==> config.mk <==
export PLATFORM = asap7
export DESIGN_NAME = ysyx_24070016_ifu_fetch
export DESIGN_NICKNAME = d
export VERILOG_FILES = /design/src/rtl/ysyx_24070016_ifu_fetch.sv
export SDC_FILE = /design/constraint.sdc
export NUM_CORES = 1
export LEC_CHECK = 0
export BUFFER_PORTS_ARGS = -buffer_cell BUFx2_ASAP7_75t_R
export CAP_MARGIN = 20
export CORE_ASPECT_RATIO = 1.2
export CORE_MARGIN = 1.2
export CORE_UTILIZATION = 58
export CORNER = WC
export CTS_BUF_LIST = BUFx4_ASAP7_75t_R BUFx8_ASAP7_75t_R
export DETAILED_ROUTE_END_ITERATION = 8
export GPL_TIMING_DRIVEN = 0
export PLACE_DENSITY = 0.84
export SLEW_MARGIN = 10
export SYNTH_ARGS = -nofsm -noshare
export SYNTH_HDL_FRONTEND = slang
export SYNTH_SLANG_ARGS = --single-unit
==> constraint.sdc <==
# times in ps, capacitances in fF
create_clock -name clk -period 700 [get_ports clk]
set_input_delay 105 -clock clk [delete_from_list [all_inputs] [get_ports clk]]
set_output_delay 105 -clock clk [all_outputs]
set_load 2 [all_outputs]
==> src/rtl/ysyx_24070016_ifu_fetch.sv <==
// Instruction fetch stage: owns the PC, issues one read per instruction and
// buffers the returned word for decode, honouring execute redirects and halt.
module ysyx_24070016_ifu_fetch #(
  parameter logic [31:0] RESET_PC    = 32'h8000_0000,
  parameter bit          HALT_ON_ERR = 1'b1
) (
  input  logic        clk,
  input  logic        rst_n,
  output logic        mem_arvalid,
  output logic [31:0] mem_araddr,
  input  logic        mem_arready,
  input  logic        mem_rvalid,
  input  logic [31:0] mem_rdata,
  input  logic [1:0]  mem_rresp,
  output logic        mem_rready,
  output logic        if_valid,
  output logic [31:0] if_inst,
  output logic [31:0] if_pc,
  output logic        if_err,
  input  logic        id_ready,
  input  logic        redirect_valid,
  input  logic [31:0] redirect_pc,
  input  logic        halt
);

  typedef enum logic [2:0] {
    S_IDLE,
    S_REQ,
    S_WAIT,
    S_OUT,
    S_HALT
  } state_e;

  state_e      state_q, state_d;
  logic [31:0] pc_q, pc_d;
  logic [31:0] req_addr_q, req_addr_d;
  logic [31:0] inst_q, inst_d;
  logic [31:0] if_pc_q, if_pc_d;
  logic        err_q, err_d;
  logic        kill_q, kill_d;
  logic        halted_q, halted_d;

  logic [31:0] redirect_tgt;
  logic [31:0] pc_plus4;
  logic        halt_now;

  assign redirect_tgt = redirect_pc & 32'hFFFF_FFFC;
  assign pc_plus4     = pc_q + 32'd4;
  assign halt_now     = halted_q | halt;

  always_ff @(posedge clk or negedge rst_n) begin
    if (!rst_n) begin
      state_q    <= S_IDLE;
      pc_q       <= RESET_PC;
      req_addr_q <= 32'd0;
      inst_q     <= 32'd0;
      if_pc_q    <= 32'd0;
      err_q      <= 1'b0;
      kill_q     <= 1'b0;
      halted_q   <= 1'b0;
    end else begin
      state_q    <= state_d;
      pc_q       <= pc_d;
      req_addr_q <= req_addr_d;
      inst_q     <= inst_d;
      if_pc_q    <= if_pc_d;
      err_q      <= err_d;
      kill_q     <= kill_d;
      halted_q   <= halted_d;
    end
  end

  // A request already on the bus cannot be withdrawn, so a redirect while it is
  // in flight only marks it killed; the response is dropped and pc refetched.
  always_comb begin
    state_d    = state_q;
    pc_d       = pc_q;
    req_addr_d = req_addr_q;
    inst_d     = inst_q;
    if_pc_d    = if_pc_q;
    err_d      = err_q;
    kill_d     = kill_q;
    halted_d   = halted_q | halt;

    case (state_q)
      S_IDLE: begin
        if (redirect_valid) begin
          pc_d       = redirect_tgt;
          req_addr_d = redirect_tgt;
        end else begin
          req_addr_d = pc_q;
        end
        state_d = halt_now ? S_HALT : S_REQ;
      end

      S_REQ: begin
        if (redirect_valid) begin
          pc_d   = redirect_tgt;
          kill_d = 1'b1;
        end
        if (mem_arready) begin
          state_d = S_WAIT;
        end
      end

      S_WAIT: begin
        if (redirect_valid) begin
          pc_d   = redirect_tgt;
          kill_d = 1'b1;
        end
        if (mem_rvalid) begin
          if (halt_now) begin
            kill_d  = 1'b0;
            state_d = S_HALT;
          end else if (kill_q || redirect_valid) begin
            kill_d     = 1'b0;
            req_addr_d = redirect_valid ? redirect_tgt : pc_q;
            state_d    = S_REQ;
          end else begin
            inst_d  = mem_rdata;
            if_pc_d = req_addr_q;
            err_d   = (mem_rresp != 2'b00);
            state_d = S_OUT;
          end
        end
      end

      // A redirect drops the buffered instruction even when decode takes it.
      S_OUT: begin
        if (redirect_valid) begin
          pc_d       = redirect_tgt;
          req_addr_d = redirect_tgt;
          state_d    = halt_now ? S_HALT : S_REQ;
        end else if (id_ready) begin
          pc_d       = pc_plus4;
          req_addr_d = pc_plus4;
          state_d    = (halt_now || (HALT_ON_ERR && err_q)) ? S_HALT : S_REQ;
        end
      end

      S_HALT: begin
        state_d = S_HALT;
      end

      default: begin
        state_d = S_HALT;
      end
    endcase
  end

  assign mem_arvalid = (state_q == S_REQ);
  assign mem_araddr  = req_addr_q;
  assign mem_rready  = (state_q == S_WAIT);
  assign if_valid    = (state_q == S_OUT);
  assign if_inst     = inst_q;
  assign if_pc       = if_pc_q;
  assign if_err      = err_q;

endmodule

== Word level (Yosys, flattened, before mapping) ==
Cells that the tools add are included.
Storage, ports and cells
  input port bits: 73
  bits in registers: 134
Operators by class
  bitwise operators: 3
  reduce and logical (&&, ||, !) cells: 12
  equality and inequality tests: 8
  add/sub/neg operators: 1
  muxes and demuxes: 22
Operator list (count)
  2-to-1 mux 32 bit: 6
  one-hot mux 32 bit (3 select lines): 1
  one-hot mux 32 bit (2 select lines): 1
  adder 32 x 3 -> 32 bit, second input constant: 1
  2-to-1 mux 3 bit: 7
  one-hot mux 3 bit (4 select lines): 1
  equality test 3 x 2 -> 1 bit, second input constant: 2
  nonzero test 2 bit: 3
  AND reduction 5 bit: 1
  2-to-1 mux 1 bit: 4
  inequality test 2 x 1 -> 1 bit, second input constant: 2
  inequality test 2 bit, second input constant: 2
  AND reduction 4 bit: 1
  equality test 3 x 1 -> 1 bit, second input constant: 1
  zero test 3 bit: 1
  inequality test 3 x 1 -> 1 bit, second input constant: 1
  AND reduction 3 bit: 1
  nonzero test 3 bit: 1
  OR reduction 3 bit: 1
  logical OR 1 bit: 2
  2-to-1 mux 2 bit: 1
  NOT 1 bit: 2
  one-hot mux 1 bit (2 select lines): 1
  AND reduction 2 bit: 1
  OR 1 bit: 1

== Logic depth before layout (Yosys ltp) ==
Gate-level depths: netlist of run 1.
  word-level depth: 6
  gate-level depth with buffers: 9
  depth with buffers taken out: 6

== Least setup slack after synthesis of run 1 ==
OpenSTA, ideal clock, no wires.
  path kind: register -> register
  from: register pc_q[6]
  to: register pc_q[29]
  buffers on the path: 3
  arrival time: 477.7 ps
  data required time: 658.9 ps
  cell stages (with the launch flop): 9
  setup slack: 181.2 ps
  path through: DFFASRHQNx1 -> BUFx6f -> OR5x1 -> BUFx6f -> OR4x2 -> BUFx6f -> OA21x2 -> OR4x1 -> AOI22x1
On the way
  word-level cells in the longest chain between the ends: 4
Ends and longest elaborated chain
  start: declaration: RTL line 35  | logic [31:0] pc_q, pc_d;
  start signal: assignment: RTL line 63  | pc_q <= pc_d;
  adder 32 x 3 -> 32 bit: RTL line 48  | assign pc_plus4 = pc_q + 32'd4;
  2-to-1 mux 32 bit: RTL line 134  | end else if (id_ready) begin
  2-to-1 mux 32 bit: RTL line 130  | if (redirect_valid) begin
  one-hot mux 32 bit (2 select lines): RTL line 85  | case (state_q)
Every way passes these cells. The select of a mux whose other input is x is not followed.
A chain may end at the register's enable or synchronous reset.

== Worst setup path in the final report of run 1 ==
  from: register state_q[0]
  to: output if_valid
On the way
  word-level cells in the longest chain between the ends: 1
Ends and longest elaborated chain
  start: declaration: RTL line 34  | state_e state_q, state_d;
  start signal: assignment: RTL line 62  | state_q <= state_d;
  equality test 3 x 2 -> 1 bit: RTL line 154  | assign if_valid = (state_q == S_OUT);
  end: declaration: RTL line 16  | output logic if_valid,
Every way passes these cells.

==> results of run 1 <==
[routing by layer]
layer	share of wire, %	track usage [%]
M2	32	29.3
M3	51	27.8
M4	14	2.83
M5	3.8	3.61
M6	0	0
M7	0	0
[through the flow]
step	setup WS, ps	hold slack (ps)	cell area (sq um)	power, mW	util (%)
after floorplan	181	62.2	124	0.199	-
after global placement	68.5	79.6	140	0.222	70.1
after detailed placement	98.5	81.0	141	0.224	70.6
after CTS	107	10.9	145	0.369	72.9
after global routing	81.2	6.06	145	0.380	72.9
final	109	11.7	145	0.369	72.9
[worst register-to-register path: stages, from the launching register on]
cell and delay (ps):
DFFASRHQNx1 93, BUFx2 54, OR2x2 44, BUFx2 53
OAI21x1 47, NOR2x1 47, NAND2x1 71, BUFx2 88
OA21x2 55
[synth_stat cells (all sizes together)]
library cell and n:
OAI21 11, NAND3 1, NOR3 6, AOI21 24, OA21 64, AOI211 1, BUF 72, OR2 15
XOR2 1, OR5 9, AND2 47, OA31 7, DFFASRHQN 134, NAND2 52, AND4 22, AOI22 6
OAI22 3, AO21 94, INV 131, OR4 26, AO32 20, AO31 2, AO22 6, NOR2 22
OA211 10, TIEHI 1, OR3 40, AOI221 9, AND3 21, AO221 5, OA22 3, XNOR2 12
[logic make-up (layout without fill, tap and decap cells)]
family / Yosys count / in the layout
buffers and inverters: 203 / 407
other: 1 / 134
flip-flops: 134 / 134
AO/OA/AOI/OAI: 265 / 265
XOR/XNOR: 13 / 13
AND/OR/NAND/NOR: 261 / 261
[layout make-up]
class / instances / area (sq um)
Buffer: 72 / 5.58
Clock buffer: 18 / 3.00
Clock inverter: 14 / 1.46
Fill cell: 1072 / 54.2
Inverter: 131 / 5.73
Multi-Input combinational cell: 539 / 56.2
Sequential cell: 134 / 50.8
Tap cell: 114 / 3.32
Tie cell: 134 / 5.86
Timing Repair Buffer: 172 / 13.3
[how the worst max path moves through the flow]
stage	start	end	slack (ps)	cells past startpoint
3_5_place_dp	redirect_valid	if_pc[11]	98	8
5_1_grt	state_q[0]	if_valid	81	5
6_report	state_q[0]	if_valid	109	5
3_3_place_gp	rst_n	pc_q[31]	68	1
2_1_floorplan	pc_q[6]	pc_q[29]	181	8
4_1_cts	state_q[0]	if_valid	107	5
[report_power, final]
part	total (mW)	internal, mW	switching (mW)
Combinational	0.0771	0.0357	0.0403
Sequential	0.145	0.134	0.0111
Clock	0.147	0.0728	0.0744
Total	0.369	0.242	0.126
[timing repair]
action,CTS,global route
hold buffers,1,0
hold endpoints to repair,30,0
gates resized for setup,0,0
[state kept, by name, indices dropped and copies added, names as in the netlist]
register / cells
halted_q: 1
state_q: 3
mem_araddr: 32
if_inst: 32
if_pc: 32
kill_q: 1
if_err: 1
pc_q: 32
==> summary.txt, run 1 <==
Timing
  • Hold Vio Cnt, Final: 0
  • RSZ-0062 raised after global routing: no
  • Pins Over Slew Limit: 0
  • Min Tclk post-route: 591 ps
  • Clk_skew: 8.43 ps
  • Crit share post-route: 84.4%
  • Setup TNS: 0 ps
  • Least-Margin Pin Slew: 170 ps
  • # setup viols final: 0
  • Slew margin rel.: 46.8%
  • Max Freq: 1690 MHz

Cells and area
  • Commonest non-fill, non-tap cell in the layout: BUFx2
  • Share of cells above drive strength 1: 36.7%
  • Most frequent cells in the layout: 234 x BUFx2, 134 x DFFASRHQNx1, 134 x TIEHIx1
  • Fin nets: 1,274
  • Area added between synthesis and finish: 22.8%
  • Non-filler cells, final: 1,328
  • Ant diodes: 0

Synth
  • Largest family of logic cells by synthesized area: compound AO/OA/AOI/OAI gates
  • Synthesized-area fraction occupied by adder cells: 0%
  • Syn Area/Cell: 0.135 sq um
  • Post-synth top area cell: DFFASRHQNx1
  • Most area-consuming cells after synthesis: DFFASRHQNx1 43%, AO21x1 6.9%, OA21x2 5.5%
  • Post-synthesis xor/xnor area fraction: 1.77%
  • Compound-Gate Fraction of Synth Area: 25.1%
  • Syn Std Cell Area: 118 sq um
  • Mapped Cells: 877
  • Share of the synthesized area in the top cell type: 42.9%
  • Sequential area share after synthesis: 42.9%
  • Register bit total from synthesis: 134
  • Simple-gate share of the synthesized area: 20.7%
  • Ys Warns: 1
  • Yosys cell types: 41

Floorplanning
  • Core area: 199 sq um
  • Die Y-Extent: 18.0 microns
  • Die width: 15.4 microns
  • Die ar.: 279 sq um
  • I/O pin cnt: 173
  • Initial Util: 59.3%
  • Cell Rows: 57

Worst setup path
  • Crit path top cell by count: BUFx2
  • CP arrival: 486 ps
  • Crit-path slowest cell: DFFASRHQNx1
  • Cells on worst reg2reg path: 8
  • CP peak stage delay: 93 ps
  • CP delay by family, top: buffers and inverters
  • Setup crit start kind: flip-flop
  • Worst path buffer plus inverter count: 3
  • WS Path Type: flip-flop to primary output
  • RR Endpoint: mem_araddr[6]
  • Crit-path cells: BUFx2, NOR2x1, NAND2x1, INVx1, BUFx2
  • Crit. End Element: primary output
  • Critical Path RT: 595 ps
  • R2r setup slk: 118 ps
  • Reg-to-Reg Start: state_q[0]
  • CP max FO: 10

Drt
  • DRC marker count from the first detailed-route iteration: 261
  • DR WL/cell: 2.29 microns
  • Routed wl M3: 1540 microns
  • 1st-pass router iterations: 4
  • Wl on M2: 975 microns
  • Via count: 9,837
  • M4 wire length: 414 microns
  • WL final: 3050 microns
  • DRC Markers: 0
  • Vias per Instance: 7.41
  • Remaining antenna violation count: 0

Power
  • Max VDD drop: 0.00119 V
  • Leakage: 1560 nW
  • Power per cell area: 2540 nW/um^2

Global route
  • Vias in the first global route: 8,593
  • Total global-route track usage: 13.0%
  • First-pass GRT wire length: 4620 microns
  • Largest net degree at the start of global routing: 55
  • Remaining Overflow, GRT: 0

Flow run
  • Max-cap viol count: 0

Place
  • Placed Cells: 1,295
  • Post-DP HPWL: 2390 microns
  • RePlAce Congestion: 0.605
  • Port buffer count: 169

Clocking
  • CTS buffer count: 17
  • Clock transition at path regs: 26 ps
  • Clk buf depth: 2
  • TritonCTS clock tree: built
  • Sink Count: 134
  • Root Buffer: BUFx4
  • Post-CTS Setup Bufs: 0
  • H-tree depth: 4
  • Clk Latency, worst-skew pair: 117 ps

Run status
  • Status: finished clean

Min path
  • Worst min path class: primary input to asynchronous set/reset pin
(Power assumes the default switching activity.)
==> run 2, diff against run 1 <==
--- a/config.mk
+++ b/config.mk
@@ -5,11 +5,12 @@
 export SDC_FILE = /design/constraint.sdc
 export NUM_CORES = 1
 export LEC_CHECK = 0
+export ABC_AREA = 1
 export BUFFER_PORTS_ARGS = -buffer_cell BUFx2_ASAP7_75t_R
 export CAP_MARGIN = 20
 export CORE_ASPECT_RATIO = 1.2
 export CORE_MARGIN = 1.2
-export CORE_UTILIZATION = 58
+export CORE_UTILIZATION = 59
 export CORNER = WC
 export CTS_BUF_LIST = BUFx4_ASAP7_75t_R BUFx8_ASAP7_75t_R
 export DETAILED_ROUTE_END_ITERATION = 8
==> constraint.sdc (replaced) <==
# times in ps, capacitances in fF
create_clock -name clk -period 579 [get_ports clk]
set_input_delay 86.85 -clock clk [delete_from_list [all_inputs] [get_ports clk]]
set_output_delay 86.85 -clock clk [all_outputs]
set_load 2 [all_outputs]
==> run 2 against run 1 <==
Net effect:
- via count up 0.81%
- final cell count up 10%
- die area up 4.2%
- critical endpoint is now mem_araddr[28]
- clock-buffer cell count down 1
- utilization up 2.6 points
- final area up 8.1%
- power up 63%
- setup slack worse by 77 ps
==> summary.txt, run 2 <==
Power
  • Power per cell area: 3820 nW/um^2 (+50%)
  • Max VDD drop: 0.00145 V (+22%)
  • P_sw: 0.222 mW (+77%)
  • Clk pwr share: 31.9% (-8.0 points)
  • Tot Pwr: 0.601 mW (+63%)
  • Sw Share: 37.0% (+3.0 points)
  • Pint: 0.377 mW (+56%)
  • Part of the power in registers: 40.0% (+0.7 points)
  • Leakage: 1690 nW (+7.7%)
  • Combinational power share: 28.1% (+7.2 points)

Clocking
  • Clock transition at path regs: 28 ps (+2 ps)
  • Post-CTS Setup Bufs: 0 (unchanged)
  • CTS buffer count: 17 (unchanged)
  • Clk buf depth: 2 (unchanged)
  • H-tree depth: 4 (unchanged)
  • TritonCTS clock tree: built
  • Sink Count: 134 (unchanged)
  • Root Buffer: BUFx4
  • Clk Latency, worst-skew pair: 117 ps (about the same)

Timing
  • Min Tclk post-route: 547 ps
  • Hold Vio Cnt, Final: 0 (unchanged)
  • Crit share post-route: 94.5%
  • Max Freq: 1830 MHz
  • # setup viols final: 0 (unchanged)
  • RSZ-0062 raised after global routing: no
  • Least-Margin Pin Slew: 173 ps (+2.93 ps)
  • Clk_skew: 8.68 ps (+0.250 ps)
  • Slew margin rel.: 45.9% (-0.91 points)
  • Setup TNS: 0 ps (unchanged)
  • Pins Over Slew Limit: 0 (unchanged)

Worst setup path
  • Critical Path RT: 662 ps (+67 ps)
  • CP max FO: 27 (+17)
  • Setup crit start kind: flip-flop
  • CP arrival: 630 ps (+144 ps)
  • WS Path Type: flip-flop to flip-flop
  • Crit. End Element: flip-flop

Cells and area
  • # fillers: 1,076 (+0.37%)
  • Ant diodes: 0 (unchanged)
  • Commonest non-fill, non-tap cell in the layout: BUFx2
  • Fin nets: 1,406 (+10%)
  • Share of cells above drive strength 1: 31.5% (-5.2 points)
  • Most frequent cells in the layout: 229 x BUFx2, 164 x NOR2x1, 137 x INVx1
  • Area added between synthesis and finish: 24.3%

Floorplanning
  • Core area: 208 sq um (+4.3%)
  • Die ar.: 290 sq um (+4.2%)
  • Cell Rows: 58 (+1.8%)
  • I/O pin cnt: 173 (unchanged)
  • Die Y-Extent: 18.4 microns (+2.1%)
  • Die width: 15.8 microns (+2.1%)
  • Initial Util: 60.7% (+1.4 points)

Synth
  • Share of the synthesized area in the top cell type: 40.2% (-2.7 points)
  • Register bit total from synthesis: 134 (unchanged)
  • Most used DFF post-synth: DFFASRHQNx1
  • Most area-consuming cells after synthesis: DFFASRHQNx1 40%, NOR2x1 11%, NAND2x1 8.2%
  • Syn Area/Cell: 0.129 sq um (-4.3%)
  • Ys Warns: 1 (unchanged)
  • Yosys cell types: 33 (-20%)
  • Most frequent cells after synthesis: 164 x NOR2x1, 137 x INVx1, 134 x DFFASRHQNx1, 118 x NAND2x1, 73 x AO21x1
  • Mapped Cells: 978 (+12%)
  • Most common cell in the netlist: NOR2x1
  • Fraction of registers with async set/reset: 100% (unchanged)
  • Post-synth top area cell: DFFASRHQNx1
  • Syn Std Cell Area: 126 sq um (+6.8%)
  • Sequential area share after synthesis: 40.2% (-2.7 points)

Global route
  • Total global-route track usage: 12.4% (-0.64 points)
  • Largest net degree at the start of global routing: 58 (+5.5%)
  • Vias in the first global route: 8,904 (+3.6%)
  • Remaining Overflow, GRT: 0 (unchanged)
  • First-pass GRT wire length: 4620 microns (about the same)

Drt
  • Vias per Instance: 6.78 (-8.4%)
  • DRC Markers: 0 (unchanged)
  • WL final: 3010 microns (-1.3%)
  • 1st-pass router iterations: 6 (+2)
  • Remaining antenna violation count: 0 (unchanged)
  • DR WL/cell: 2.06 microns (-10%)
  • Via count: 9,917 (+0.81%)
  • DRC marker count from the first detailed-route iteration: 195 (-25%)

Place
  • Post-DP HPWL: 2320 microns (-2.8%)
  • RePlAce Congestion: 0.594 (-1.9%)
  • Port buffer count: 170 (+0.59%)

Min path
  • Worst min path class: primary input to flip-flop

Run status
  • Status: finished clean

Flow run
  • Max-cap viol count: 0 (unchanged)
[run 2: final timing paths]
check                               startpoint             end  slack (ps)  cells past startpoint
worst max-delay path                state_q[0]  mem_araddr[28]          32                     11
worst min-delay path              mem_rdata[9]      if_inst[9]           7                      2
worst max register to register      state_q[0]  mem_araddr[28]          32                     11
worst min register to register  mem_araddr[19]  mem_araddr[19]          82                      1
max in group asynchronous                rst_n        pc_q[31]         433                      4
min in group asynchronous                rst_n        halted_q          16                      3
[run 2: cell type report]
class	instances	area, sq um	share of cell area [%]
clock inverters	15	2.93	1.87
plain buffers	55	5.53	3.52
flip-flops and latches	134	50.8	32.3
tie cells	134	5.86	3.73
clock buffers	17	2.90	1.85
multi-input cells	643	63.5	40.5
repair buffers	205	15.8	10.0
well taps	116	3.38	2.15
inverters	143	6.34	4.04
[run 2: repair_timing]
| action | in CTS | in global routing |
|---|---|---|
| gates cloned | 0 | 0 |
| hold buffers | 8 | 25 |
| endpoints found under the hold margin | 28 | 25 |
| pin swaps | 0 | 0 |
| gates resized for setup | 0 | 1 |
| endpoints found under the setup margin | 1 | 1 |
[run 2: worst max-delay path, cell delays in order, from the launching register on]
cell	delay, ps
DFFASRHQNx1	115
INVx2	33
AND3x1	44
BUFx8	58
INVx2	27
NOR2x2	23
NOR2x2	27
NAND3x2	38
BUFx3	57
BUFx6f	48
NAND2x1	21
OAI21x1	14
[run 2: routing by layer]
layer | global-route usage, % | share of wire, % | vias to the layer above | wire, microns
M1 | - | - | 3679 | -
M2 | 29.1 | 33 | 5281 | 990
M3 | 25.0 | 49 | 850 | 1470
M4 | 3.33 | 15 | 107 | 436
M5 | 3.36 | 3.7 | 0 | 112
M6 | 0 | 0 | 0 | 0
M7 | 0 | 0 | - | 0
[run 2: logic make-up (layout without fill, tap and decap cells)]
| group | count (synthesis) | in the layout | synth area share (%) |
|---|---|---|---|
| buffers and inverters | 200 | 435 | 9.48 |
| DFF | 134 | 134 | 40.2 |
| AOI/OAI and AO/OA | 277 | 277 | 23.8 |
| and+or+nand+nor | 366 | 366 | 26.5 |
| other | 1 | 134 | 0.0346 |
[run 2: through the flow]
step	instance area, sq um	hold WS [ps]	setup WS, ps	util, %	cells
floorplan	132	44.0	117	-	1111
global placement	148	80.2	-52.0	71.1	1397
detailed placement	149	83.0	67.8	71.6	1399
CTS	155	2.09	25.9	74.6	1437
global route	157	0.798	5.01	75.5	1462
finish	157	7.24	31.8	75.5	1462
[run 2: power groups by stage]
stage          sequential (mW)  clock (mW)  combinational, mW
2_1_floorplan            0.241           0              0.124
3_3_place_gp             0.245           0              0.161
3_5_place_dp             0.244           0              0.164
4_1_cts                  0.240       0.192              0.166
5_1_grt                  0.242       0.200              0.178
6_report                 0.240       0.191              0.169
==> run 3, diff against run 2 <==
--- a/config.mk
+++ b/config.mk
@@ -12,7 +12,7 @@
 export CORE_MARGIN = 1.2
 export CORE_UTILIZATION = 59
 export CORNER = WC
-export CTS_BUF_LIST = BUFx4_ASAP7_75t_R BUFx8_ASAP7_75t_R
+export CTS_BUF_LIST = BUFx8_ASAP7_75t_R
 export DETAILED_ROUTE_END_ITERATION = 8
 export GPL_TIMING_DRIVEN = 0
 export PLACE_DENSITY = 0.84
==> constraint.sdc (replaced) <==
# times in ps, capacitances in fF
create_clock -name clk -period 579 [get_ports clk]
set_input_delay 57.9 -clock clk [delete_from_list [all_inputs] [get_ports clk]]
set_output_delay 57.9 -clock clk [all_outputs]
set_load 2 [all_outputs]
==> run 3 against run 2 <==
Net effect:
- final cell count up 0.14%
- combinational power about the same
- critical path depth decreased by 6
- register-to-register slack gained 29 ps
- global-route usage is 0.11 points higher
- critical endpoint is now if_valid
- largest cell class unchanged
==> summary.txt, run 3 (synthesized netlist as in run 2, its figures left out) <==
Cells and area
  • Share of cells above drive strength 1: 31.6% (+0.10 points)
  • Fin util: 75.6% (+0.091 points)
  • Area added between synthesis and finish: 24.4%
  • Reg area: 50.8 sq um (unchanged)
  • Multi-input gate area: 63.5 sq um (unchanged)
  • # fillers: 1,070 (-0.56%)
  • Ant diodes: 0 (unchanged)
  • Commonest non-fill, non-tap cell in the layout: BUFx2
  • Fin nets: 1,408 (+0.14%)
  • Most frequent cells in the layout: 231 x BUFx2, 164 x NOR2x1, 137 x INVx1

Drt
  • Wl on M2: 992 microns (+0.20%)
  • M4 wire length: 438 microns (+0.46%)
  • Vias per Instance: 6.76 (-0.29%)
  • DRC Markers: 0 (unchanged)
  • WL final: 3030 microns (+0.77%)
  • Remaining antenna violation count: 0 (unchanged)
  • DR WL/cell: 2.07 microns (+0.63%)
  • Routed wl M3: 1490 microns (+1.5%)
  • DRC marker count from the first detailed-route iteration: 193 (-1.0%)
  • Via count: 9,902 (-0.15%)
  • 1st-pass router iterations: 4 (-2)

Clocking
  • Clk buf depth: 2 (unchanged)
  • H-tree depth: 4 (unchanged)
  • Root Buffer: BUFx8
  • CTS resizes: 0 (unchanged)
  • Clk Latency, worst-skew pair: 92 ps (-25 ps)
  • TritonCTS clock tree: built
  • CTS buffer count: 17 (unchanged)
  • Post-CTS Setup Bufs: 0 (unchanged)
  • Clock transition at path regs: 27 ps (about the same)
  • Sink Count: 134 (unchanged)

Worst setup path
  • CP max FO: 19 (-30%)
  • Crit-path cells: INVx2, AND3x1, BUFx6f, BUFx2, BUFx2
  • Critical Path RT: 521 ps (-141 ps)
  • Crit. End Element: primary output
  • CP delay by family, top: buffers and inverters
  • Setup crit start kind: flip-flop
  • CP peak stage delay: 115 ps (about the same)
  • Crit path from: state_q[0]
  • Worst path buffer plus inverter count: 4 (-1)
  • Crit-path slowest cell: DFFASRHQNx1
  • Reg-to-Reg Start: state_q[0]
  • CP arrival: 493 ps (-138 ps)
  • WS Path Type: flip-flop to primary output
  • Crit path top cell by count: BUFx2

Floorplanning
  • Cell Rows: 58 (unchanged)
  • Die Y-Extent: 18.4 microns (unchanged)
  • Initial Util: 60.7% (unchanged)
  • Core area: 208 sq um (unchanged)
  • Die width: 15.8 microns (unchanged)
  • Die ar.: 290 sq um (unchanged)
  • I/O pin cnt: 173 (unchanged)

Timing
  • # setup viols final: 0 (unchanged)
  • Setup TNS: 0 ps (unchanged)
  • Clk_skew: 7.12 ps (-1.55 ps)
  • RSZ-0062 raised after global routing: no
  • Pins Over Slew Limit: 0 (unchanged)
  • Slew margin rel.: 44.8% (-1.2 points)
  • Hold Vio Cnt, Final: 0 (unchanged)
  • Crit share post-route: 95.1% (+0.59 points)
  • Min Tclk post-route: 551 ps (+3.39 ps)
  • Max Freq: 1820 MHz (-0.62%)
  • Least-Margin Pin Slew: 177 ps (+3.69 ps)

Place
  • Port buffer count: 170 (unchanged)
  • RePlAce Congestion: 0.594 (unchanged)
  • Post-DP HPWL: 2320 microns (unchanged)

Global route
  • Largest net degree at the start of global routing: 58 (unchanged)
  • Remaining Overflow, GRT: 0 (unchanged)
  • Vias in the first global route: 8,965 (+0.69%)
  • Total global-route track usage: 12.5% (+0.11 points)
  • First-pass GRT wire length: 4660 microns (+0.80%)

Power
  • Leakage: 1690 nW (+0.19%)
  • Max VDD drop: 0.00145 V (about the same)
  • Power per cell area: 3840 nW/um^2 (+0.29%)

Min path
  • Worst min path class: primary input to asynchronous set/reset pin

Flow run
  • Max-cap viol count: 0 (unchanged)

Run status
  • Status: finished clean
-- run 3: worst paths after layout --
path	to	slack, ps	cells after the start
max	if_valid	28	5
min	halted_q	13	3
max reg2reg	mem_araddr[28]	61	11
min reg2reg	mem_araddr[19]	82	1
max in group asynchronous	pc_q[31]	443	4
min in group clk	halted_q	17	3
-- run 3: timing repair --
action                                 in CTS  in global routing
setup endpoints to repair                   1                  0
endpoints found under the hold margin      35                 19
hold buffers                               15                 19
-- run 3: layout make-up --
class / count / share of cell area, %
sequential: 134 / 32.3
tie: 134 / 3.73
timing repair buffer: 206 / 10.1
tap: 116 / 2.15
buffer: 56 / 3.54
inverter: 143 / 4.03
multi-input combinational: 643 / 40.4
clock inverter: 15 / 1.86
clock buffer: 17 / 1.89
-- run 3: per-layer routing --
layer  global-route usage [%]  part of all wire (%)  up-vias
M1                          -                     -     3683
M2                       29.4                    33     5267
M3                       25.4                    49      845
M4                       3.29                    14      107
M5                       3.29                   3.6        0
M6                          0                     0        0
M7                          0                     0        -
-- run 3: through the flow --
stage / cell area (sq um) / setup WS, ps / instances / total power [mW] / hold slack (ps)
after floorplan: 132 / 117 / 1111 / 0.366 / 15.1
after global placement: 148 / -23.1 / 1397 / 0.406 / 80.2
after detailed placement: 149 / 67.8 / 1399 / 0.409 / 65.7
after CTS: 156 / 30.1 / 1445 / 0.601 / 0.0369
after global routing: 157 / 12.4 / 1464 / 0.622 / 10.5
final: 157 / 28.4 / 1464 / 0.603 / 13.0
-- run 3: where the power goes --
part | switching, mW | internal [mW]
Combinational | 0.0983 | 0.0695
Sequential | 0.0232 | 0.217
Clock | 0.101 | 0.0924
-- run 3: worst min-delay path: stages --
cell,delay [ps]
BUFx2,20
BUFx8,30
BUFx24,36
